$ cat src/rtl/vga_fb_arbiter.sv
// Framebuffer arbiter: scanout line prefetch (priority) and a req/ack drawing writer share one memory port.
// Optional VGA_FB_UNDERRUN_CNT_EN adds a saturating underrun_cnt output.
module vga_fb_arbiter #(
   parameter int          ADDR_W    = 20,
   parameter int          DATA_W    = 24,
   parameter int          H_VISIBLE = 1024,
   parameter int          V_VISIBLE = 768,
   parameter int          LB_AW     = 10,
   parameter int          BURST_LEN = 16,
   parameter int unsigned FB_BASE   = 0
) (
   input  logic              clk,
   input  logic              rst,
   input  logic              frame_start,
   input  logic              line_req,
   input  logic              wr_req,
   input  logic [ADDR_W-1:0] wr_addr,
   input  logic [DATA_W-1:0] wr_data,
   output logic              wr_ack,
   output logic              mem_valid,
   output logic              mem_we,
   output logic [ADDR_W-1:0] mem_addr,
   output logic [DATA_W-1:0] mem_wdata,
   input  logic              mem_ready,
   input  logic              mem_rvalid,
   input  logic [DATA_W-1:0] mem_rdata,
   output logic              lb_we,
   output logic [LB_AW-1:0]  lb_addr,
   output logic [DATA_W-1:0] lb_data,
   output logic              fetch_busy,
   output logic              line_done,
`ifdef VGA_FB_UNDERRUN_CNT_EN
   output logic [15:0]       underrun_cnt,
`endif
   output logic              underrun
);

   localparam int CW = $clog2(H_VISIBLE + 1);
   localparam int RW = $clog2(V_VISIBLE + 1);
   localparam int BW = $clog2(BURST_LEN + 1);

   localparam logic [1:0] S_IDLE      = 2'd0;
   localparam logic [1:0] S_FETCH_RD  = 2'd1;
   localparam logic [1:0] S_FETCH_WR  = 2'd2;
   localparam logic [1:0] S_WAIT_DATA = 2'd3;

   logic [1:0]        state;
   logic [RW-1:0]     row;
   logic [ADDR_W-1:0] row_addr;
   logic [ADDR_W-1:0] rd_addr;
   logic [CW-1:0]     rd_cnt;
   logic [CW-1:0]     rx_cnt;
   logic [BW-1:0]     burst_cnt;
   logic              pending;
   logic              wr_stall;
   logic              final_slot;

   logic              wr_present;
   logic              rd_present;
   logic              rd_acc;
   logic              wr_acc;
   logic              rd_last;
   logic              burst_end;
   logic              rx_ok;
   logic              rx_last;
   logic [RW-1:0]     row_eff;
   logic [ADDR_W-1:0] addr_eff;
   logic              line_acc;

   // A write already stalled on the bus keeps the port so the command stays stable.
   always_comb begin
      wr_present = 1'b0;
      case (state)
         S_IDLE:      wr_present = wr_req && (!pending || wr_stall);
         S_WAIT_DATA: wr_present = wr_req;
         S_FETCH_WR:  wr_present = 1'b1;
         default:     wr_present = 1'b0;
      endcase
      rd_present = (state == S_FETCH_RD);
      mem_valid  = wr_present | rd_present;
      mem_we     = wr_present;
      mem_addr   = wr_present ? wr_addr : (rd_present ? rd_addr : '0);
      mem_wdata  = wr_present ? wr_data : '0;
      rd_acc     = rd_present && mem_ready;
      wr_acc     = wr_present && mem_ready;
      wr_ack     = wr_acc;
      rd_last    = (rd_cnt == CW'(H_VISIBLE - 1));
      burst_end  = (burst_cnt == BW'(BURST_LEN - 1));
      rx_ok      = mem_rvalid && (rx_cnt < rd_cnt);
      rx_last    = (rx_cnt == CW'(H_VISIBLE - 1));
      row_eff    = frame_start ? '0 : row;
      addr_eff   = frame_start ? ADDR_W'(FB_BASE) : row_addr;
      line_acc   = line_req && !fetch_busy && (row_eff < RW'(V_VISIBLE));
   end

   always_ff @(posedge clk) begin
      if (rst) begin
         state      <= S_IDLE;
         row        <= '0;
         row_addr   <= ADDR_W'(FB_BASE);
         rd_addr    <= '0;
         rd_cnt     <= '0;
         rx_cnt     <= '0;
         burst_cnt  <= '0;
         pending    <= 1'b0;
         wr_stall   <= 1'b0;
         final_slot <= 1'b0;
         fetch_busy <= 1'b0;
         underrun   <= 1'b0;
         lb_we      <= 1'b0;
         lb_addr    <= '0;
         lb_data    <= '0;
         line_done  <= 1'b0;
      end else begin
         if (line_acc) begin
            row        <= row_eff + RW'(1);
            row_addr   <= addr_eff + ADDR_W'(H_VISIBLE);
            rd_addr    <= addr_eff;
            pending    <= 1'b1;
            fetch_busy <= 1'b1;
         end else begin
            if (frame_start) begin
               row      <= '0;
               row_addr <= ADDR_W'(FB_BASE);
            end
            if (line_done)
               fetch_busy <= 1'b0;
         end
         underrun <= line_req && fetch_busy;
         wr_stall <= wr_present && !mem_ready;

         lb_we     <= rx_ok;
         line_done <= rx_ok && rx_last;
         if (rx_ok) begin
            lb_data <= mem_rdata;
            lb_addr <= LB_AW'(rx_cnt);
            rx_cnt  <= rx_cnt + CW'(1);
         end

         case (state)
            S_IDLE: begin
               if (pending && !wr_stall) begin
                  state     <= S_FETCH_RD;
                  pending   <= 1'b0;
                  rd_cnt    <= '0;
                  rx_cnt    <= '0;
                  burst_cnt <= '0;
               end
            end
            S_FETCH_RD: begin
               if (rd_acc) begin
                  rd_addr   <= rd_addr + ADDR_W'(1);
                  rd_cnt    <= rd_cnt + CW'(1);
                  burst_cnt <= burst_end ? '0 : burst_cnt + BW'(1);
                  if (burst_end && wr_req) begin
                     state      <= S_FETCH_WR;
                     final_slot <= rd_last;
                  end else if (rd_last) begin
                     state <= S_WAIT_DATA;
                  end
               end
            end
            S_FETCH_WR: begin
               // A slot after the final read may finish after all data is already in.
               if (wr_acc) begin
                  if (!final_slot)
                     state <= S_FETCH_RD;
                  else if (rx_cnt == CW'(H_VISIBLE))
                     state <= S_IDLE;
                  else
                     state <= S_WAIT_DATA;
               end
            end
            default: begin
               if (line_done)
                  state <= S_IDLE;
            end
         endcase
      end
   end

`ifdef VGA_FB_UNDERRUN_CNT_EN
   always_ff @(posedge clk) begin
      if (rst)
         underrun_cnt <= '0;
      else if (underrun && underrun_cnt != 16'hFFFF)
         underrun_cnt <= underrun_cnt + 16'd1;
   end
`endif

endmodule

$ cat config.mk
export PLATFORM = ihp-sg13g2
export DESIGN_NAME = vga_fb_arbiter
export DESIGN_NICKNAME = d
export VERILOG_FILES = /design/src/rtl/vga_fb_arbiter.sv
export SDC_FILE = /design/constraint.sdc
export NUM_CORES = 1
export LEC_CHECK = 0
export BUFFER_PORTS_ARGS = -buffer_cell sg13g2_buf_2
export CELL_PAD_IN_SITES_DETAIL_PLACEMENT = 0
export CELL_PAD_IN_SITES_GLOBAL_PLACEMENT = 1
export CORE_AREA = 25 25 168 242
export DETAILED_ROUTE_END_ITERATION = 7
export DIE_AREA = 0 0 193 267
export PLACE_DENSITY = 0.78
export SYNTH_ARGS = -nofsm -noshare
export SYNTH_HDL_FRONTEND = slang
export SYNTH_SLANG_ARGS = --single-unit
$ cat constraint.sdc
create_clock -name clk -period 2.9 [get_ports clk]
set_clock_uncertainty 0.2 [all_clocks]
set_input_delay 0.29 -clock clk [delete_from_list [all_inputs] [get_ports clk]]
set_output_delay 0.29 -clock clk [all_outputs]
set_load 0.02 [all_outputs]
==> results.cfg, run 1 <==
[yosys]
avgSynthCellArea_um2 = 15.9
synth_comb_area_leader = simple AND/OR/NAND/NOR gates
ys_seq_elements = 120
muxShareOfSynthArea_pct = 1.95
seq_area_frac_synth_pct = 48.6
synth-simple-area-share_pct = 24.1
yosys.area.top_type = dfrbpq_1
synth-compound-area-share_pct = 14.6
synth_area_leaders = dfrbpq_1 (49%), o21ai_1 (5.2%), a21oi_1 (5.0%), nand3b_1 (3.9%), nor2_1 (3.7%)
ys_types = 37
synth_area_um2 = 12100
yosysMostFrequentCell = dfrbpq_1
synthXorXnorAreaFrac_pct = 2.64
yosysWarnings = 1
synth_top_area_share_pct = 48.6
syn_inst = 761
synthTopCellsByCount = dfrbpq_1 (120), o21ai_1 (69), a21oi_1 (67)
ys.flop_type = dfrbpq_1

[global_routing]
grt_antenna_before_repair = 0
grt_pass1_vias = 6335
globalRouteTotalUtil_pct = 7.15
grt_pass1_wl_um = 42500
grt_start_max_net_pins = 17
grt_overflow = 0

[layout]
drive_above_1_share_pct = 19.4
stdcell_area_um2 = 16200
diodes = 0
nets = 1189
synthToLayoutAreaGrowth_pct = 33.7

[floorplanning]
tap_cells = 0
rows = 57
die_y_um = 267
die_w_um = 193
num_io_pins = 160
dieArea_um2 = 51500
core_area_um2 = 30700
start_util_pct = 39.4

[status]
outcome = complete, but fails checks
failed_checks = fanout limit

[clock_network]
cts_tree = built
clockBufferDepth = 3
cts_sinks = 120
clock_latency_ns = 0.36
cts-root-buf = buf_8
postCtsSetupRepairBufs = 0
hold_buffers = 28
numCtsBuffers = 49
clk_pin_slew_worst_paths_ns = 0.02
h-tree-depth = 5
post_cts_resize_count = 0

[sta]
fin_crit_sh_pct = 76.6
rsz0062_at_grt = false
drv_slew = 0
tightestPinTransition_ns = 0.444
final-setup-viol-count = 0
finalSetupTns_ns = 0
slew_headroom_pct = 82.3
final-hold-violation-count = 0
max_freq_mhz = 450
layout_setup_ws_ns = 0.679
min_period_ns = 2.22
drv_fanout = 1

[drt]
drc = 0
via_per_inst = 5.50
drt.antenna.violating_nets = 0
dr.pass1.iters = 4
num_vias = 6156
wirelength_um = 27400
drt_iter0_markers = 296
wl_per_cell_um = 24.5

[run]
cap_viol_max_count = 0

[worst_setup_path]
cp-start-kind = flop
cp.arrival_ns = 1.73
critPathKind = reg -> out
r2r-start = rx_cnt[6]
endpoint_kind = output port
r2r_cells = 10
r2r_setup_slack_ns = 0.90
reg2reg_to = lb_data[20]
crit_required_ns = 2.41
cp_max_fo = 8

[placed_design]
dp_slack_ns = 0.908
place.gp.congestion = 0.632
port_buffers = 159
place_area_um2 = 14200
dp_hpwl_um = 21300

[min_path]
hold_depth = 2
min_path_type = reg -> reg
min_from = row_addr[3]
hold_end = row_addr[3]

[power_and_ir_drop]
p_leak_nw = 1000
p_per_area_nw_per_um2 = 310
ir_drop_uv = 8600
## stage by stage
| stage | hold slack (ns) | util (%) | instances | total power [mW] |
|---|---|---|---|---|
| after global routing | 0.0564 | 52.6 | 1120 | 5.18 |
| final | 0.0656 | 52.6 | 1120 | 5.01 |
| after detailed placement | 0.0628 | 46.1 | 1035 | 2.71 |
| after floorplan | 0.0485 | - | 880 | 2.57 |
| after global placement | 0.0616 | 46.1 | 1035 | 2.71 |
| after CTS | 0.0540 | 52.6 | 1120 | 5.05 |
## worst max-delay path, cell delays in order (launching register included)
cell and delay [ns]:
dfrbpq_1 0.21, inv_1 0.11, nand3_1 0.09, and2_1 0.13, inv_2 0.10, buf_1 0.16
buf_1 0.18, buf_1 0.18, and2_1 0.12, buf_2 0.10
## sequential cells by signal (all words and copies together), names as in the netlist
register    flops
lb_data        24
rd_addr        20
row_addr       20
rd_cnt         11
rx_cnt         11
lb_addr        10
row            10
burst_cnt       5
state           2
fetch_busy      1
final_slot      1
lb_we           1
line_done       1
pending         1
underrun        1
wr_stall        1
## area by class of cell
cell class                 count  area, µm²
clock buffer                  49       1500
sequential                   120       5880
fill                        1769      14500
clock inverter                 8       43.5
timing repair buffer         252       2370
tie                          120        871
inverter                      47        258
multi-input combinational    524       5240
## cells in the final DEF, fill, tap and decap left out, types with 7 or more instances in the layout
master and n:
nand4_1 13, nand3b_1 37, nor3_1 13, and3_1 7
o21ai_1 69, a22oi_1 26, nor2_1 62, and2_1 45
dlygate4sd3_1 28, or3_1 8, a221oi_1 13, tiehi 120
inv_1 54, nor2b_1 23, xnor2_1 7, buf_2 159
buf_16 16, buf_1 65, mux2_1 13, a21oi_1 67
nand3_1 18, and4_1 7, nand2_1 45, dfrbpq_1 120
xor2_1 15, nand2b_1 11, buf_8 33
## worst max path at each step
stage	startpoint	end	slack, ns	depth (start not counted)
after floorplan	state[0]	mem_wdata[14]	1.39	8
after global placement	rx_cnt[6]	lb_data[20]	1.02	10
after detailed placement	rx_cnt[6]	lb_data[20]	0.91	10
after CTS	state[0]	mem_wdata[4]	0.65	9
after global routing	state[0]	mem_wdata[4]	0.51	9
final	state[0]	mem_wdata[4]	0.68	9
## routing by layer
layer   GRT usage, %  wire length [µm]
Metal5             0                 0
Metal4        0.0679               585
Metal3          10.7             11900
Metal2          18.6             15000
## power by group
part / internal (mW) / switching [mW]
combinational: 0.170 / 0.244
clock: 1.64 / 0.653
sequential: 2.29 / 0.0184
total: 4.10 / 0.915
## cell families (layout without fill, tap and decap cells)
logic type | Yosys count | after routing
compound gates | 180 | 180
buf+inv | 116 | 356
simple gates | 309 | 309
xor+xnor | 22 | 22
flops | 120 | 120
other cells | 1 | 120
mux | 13 | 13
(Power assumes the default switching activity.)
==> run 2, diff against run 1 <==
CORE_AREA = 25 25 170 245   (was 25 25 168 242)
DIE_AREA = 0 0 195 270   (was 0 0 193 267)
PLACE_DENSITY = 0.79   (was 0.78)
clock period = 2 ns   (was 2.9 ns; I/O delays follow)
==> results.cfg, run 2 (same netlist as run 1, synthesis figures left out) <==
[power_and_ir_drop]
p_switching_mw = 1.32
p_per_area_nw_per_um2 = 445
p_int_mw = 5.95
power_frac_comb_pct = 8.5
seqPwrFrac_pct = 46.0
p_leak_nw = 1020
clockPowerShare_pct = 45.5
ir_drop_uv = 14100
p_sw_share_pct = 18.1

[sta]
slew_headroom_pct = 84.8
min_period_ns = 1.82
drv_fanout = 1
finalSetupTns_ns = 0
final-hold-violation-count = 0
final-setup-viol-count = 0
fin_crit_sh_pct = 91.0
max_freq_mhz = 549
drv_slew = 0
tightestPinTransition_ns = 0.380
rsz0062_at_grt = false

[global_routing]
grt_antenna_before_repair = 0
grt_overflow = 0
grt_pass1_vias = 6317
globalRouteTotalUtil_pct = 7.07
grt_pass1_wl_um = 43300
grt_start_max_net_pins = 17

[layout]
area.sequential_um2 = 5880
regMostFlops = lb_data
diodes = 0
instances_no_fill = 1134
synthToLayoutAreaGrowth_pct = 35.0
multi_input_area_um2 = 5240
top_regs = lb_data x24, rd_addr x20, row_addr x20
largest_reg_flops = 24
fill_cells = 1785
final_cell_mix = buf_2 (163), dfrbpq_1 (120), tiehi (120)
nets = 1203
final_common_cell = buf_2
drive_above_1_share_pct = 19.8

[status]
failed_checks = fanout limit
outcome = complete, but fails checks

[clock_network]
h-tree-depth = 5
numCtsBuffers = 49
cts-root-buf = buf_8
clockBufferDepth = 3
clk_pin_slew_worst_paths_ns = 0.02
cts_tree = built
cts_sinks = 120
clock_latency_ns = 0.37

[worst_setup_path]
crit_required_ns = 1.60
r2r-start = rx_cnt[8]
reg2reg_to = lb_data[12]
endpoint_kind = output port
r2r_cells = 9
critPathKind = reg -> out
cp.arrival_ns = 1.42
r2r_setup_slack_ns = 0.25
cp-start-kind = flop
crit_end = mem_wdata[19]
startpoint = state[0]
cp_max_fo = 6

[floorplanning]
die_w_um = 195
die_y_um = 270
num_io_pins = 160
start_util_pct = 38.9
tap_cells = 0
rows = 57
dieArea_um2 = 52700
core_area_um2 = 31100

[placed_design]
dp_hpwl_um = 21800
place.gp.congestion = 0.598
dp.cells = 1047
port_buffers = 159

[drt]
dr.pass1.iters = 4
wirelength_um = 27800
num_vias = 6183
drc = 0
wl_metal2_um = 15300
wl_metal4_um = 476
via_per_inst = 5.45
drt_iter0_markers = 264
drt.antenna.violating_nets = 0
wl_per_cell_um = 24.5
route.metal3.wl_um = 12100

[min_path]
min_path_type = in -> reg

[run]
cap_viol_max_count = 0
run 2: cell types whose count changed in the layout (fill, tap and decap cells not counted), sizes merged:
cell and delta:
dlygate4sd3 +2, buf +12
run 2: layout make-up:
type,instances,area share [%]
sequential,120,36.0
tie,120,5.33
timing repair buffer,266,15.5
inverter,47,1.59
multi-input combinational,524,32.1
clock inverter,8,0.267
clock buffer,49,9.21
run 2: power groups by stage:
stage / Clock (mW) / Sequential (mW) / Combinational [mW]
finish: 3.31 / 3.35 / 0.618
global route: 3.48 / 3.35 / 0.680
CTS: 3.34 / 3.34 / 0.618
detailed placement: 0 / 3.37 / 0.580
global placement: 0 / 3.37 / 0.577
floorplan: 0 / 3.37 / 0.360
run 2: metrics by stage:
step / power (mW) / instance area, µm² / util [%] / worst slack, ns / hold slack (ns)
2_1_floorplan: 3.73 / 13000 / - / 0.541 / 0.0485
4_1_cts: 7.31 / 16300 / 52.5 / 0.0651 / 0.00301
3_3_place_gp: 3.95 / 14300 / 45.9 / 0.271 / 0.0608
3_5_place_dp: 3.95 / 14300 / 45.9 / 0.239 / 0.0611
5_1_grt: 7.51 / 16300 / 52.5 / 0.00629 / 0.0191
6_report: 7.27 / 16300 / 52.5 / 0.180 / 0.0188
run 2: repair_timing:
| action | CTS | global route |
|---|---|---|
| hold endpoints to repair | 42 | 0 |
| gates resized for setup | 0 | 2 |
| setup buffers | 0 | 0 |
| setup endpoints to repair | 0 | 25 |
| hold buffers | 30 | 0 |
run 2: worst max-delay path, cell delays in order (launching register included):
cell and delay, ns:
dfrbpq_1 0.21, inv_2 0.07, o21ai_1 0.09, and2_1 0.16, inv_2 0.08, buf_1 0.13, buf_1 0.13, and2_1 0.09
buf_2 0.10
run 2: worst min path at each step:
stage / startpoint / end / slack, ns / cells after the start
final: wr_req / state[1] / 0.02 / 5
after global routing: wr_req / state[1] / 0.02 / 5
after CTS: wr_req / state[1] / 0.003 / 5
after detailed placement: row_addr[3] / row_addr[3] / 0.06 / 2
after global placement: row_addr[3] / row_addr[3] / 0.06 / 2
after floorplan: row_addr[1] / row_addr[1] / 0.05 / 2
run 2: routing by layer:
metal	up-vias	share of wire [%]	track usage (%)
Metal1	3322	-	-
Metal2	2785	55	18.3
Metal4	2	1.7	0
Metal5	-	0.025	0
Metal3	74	43	10.8
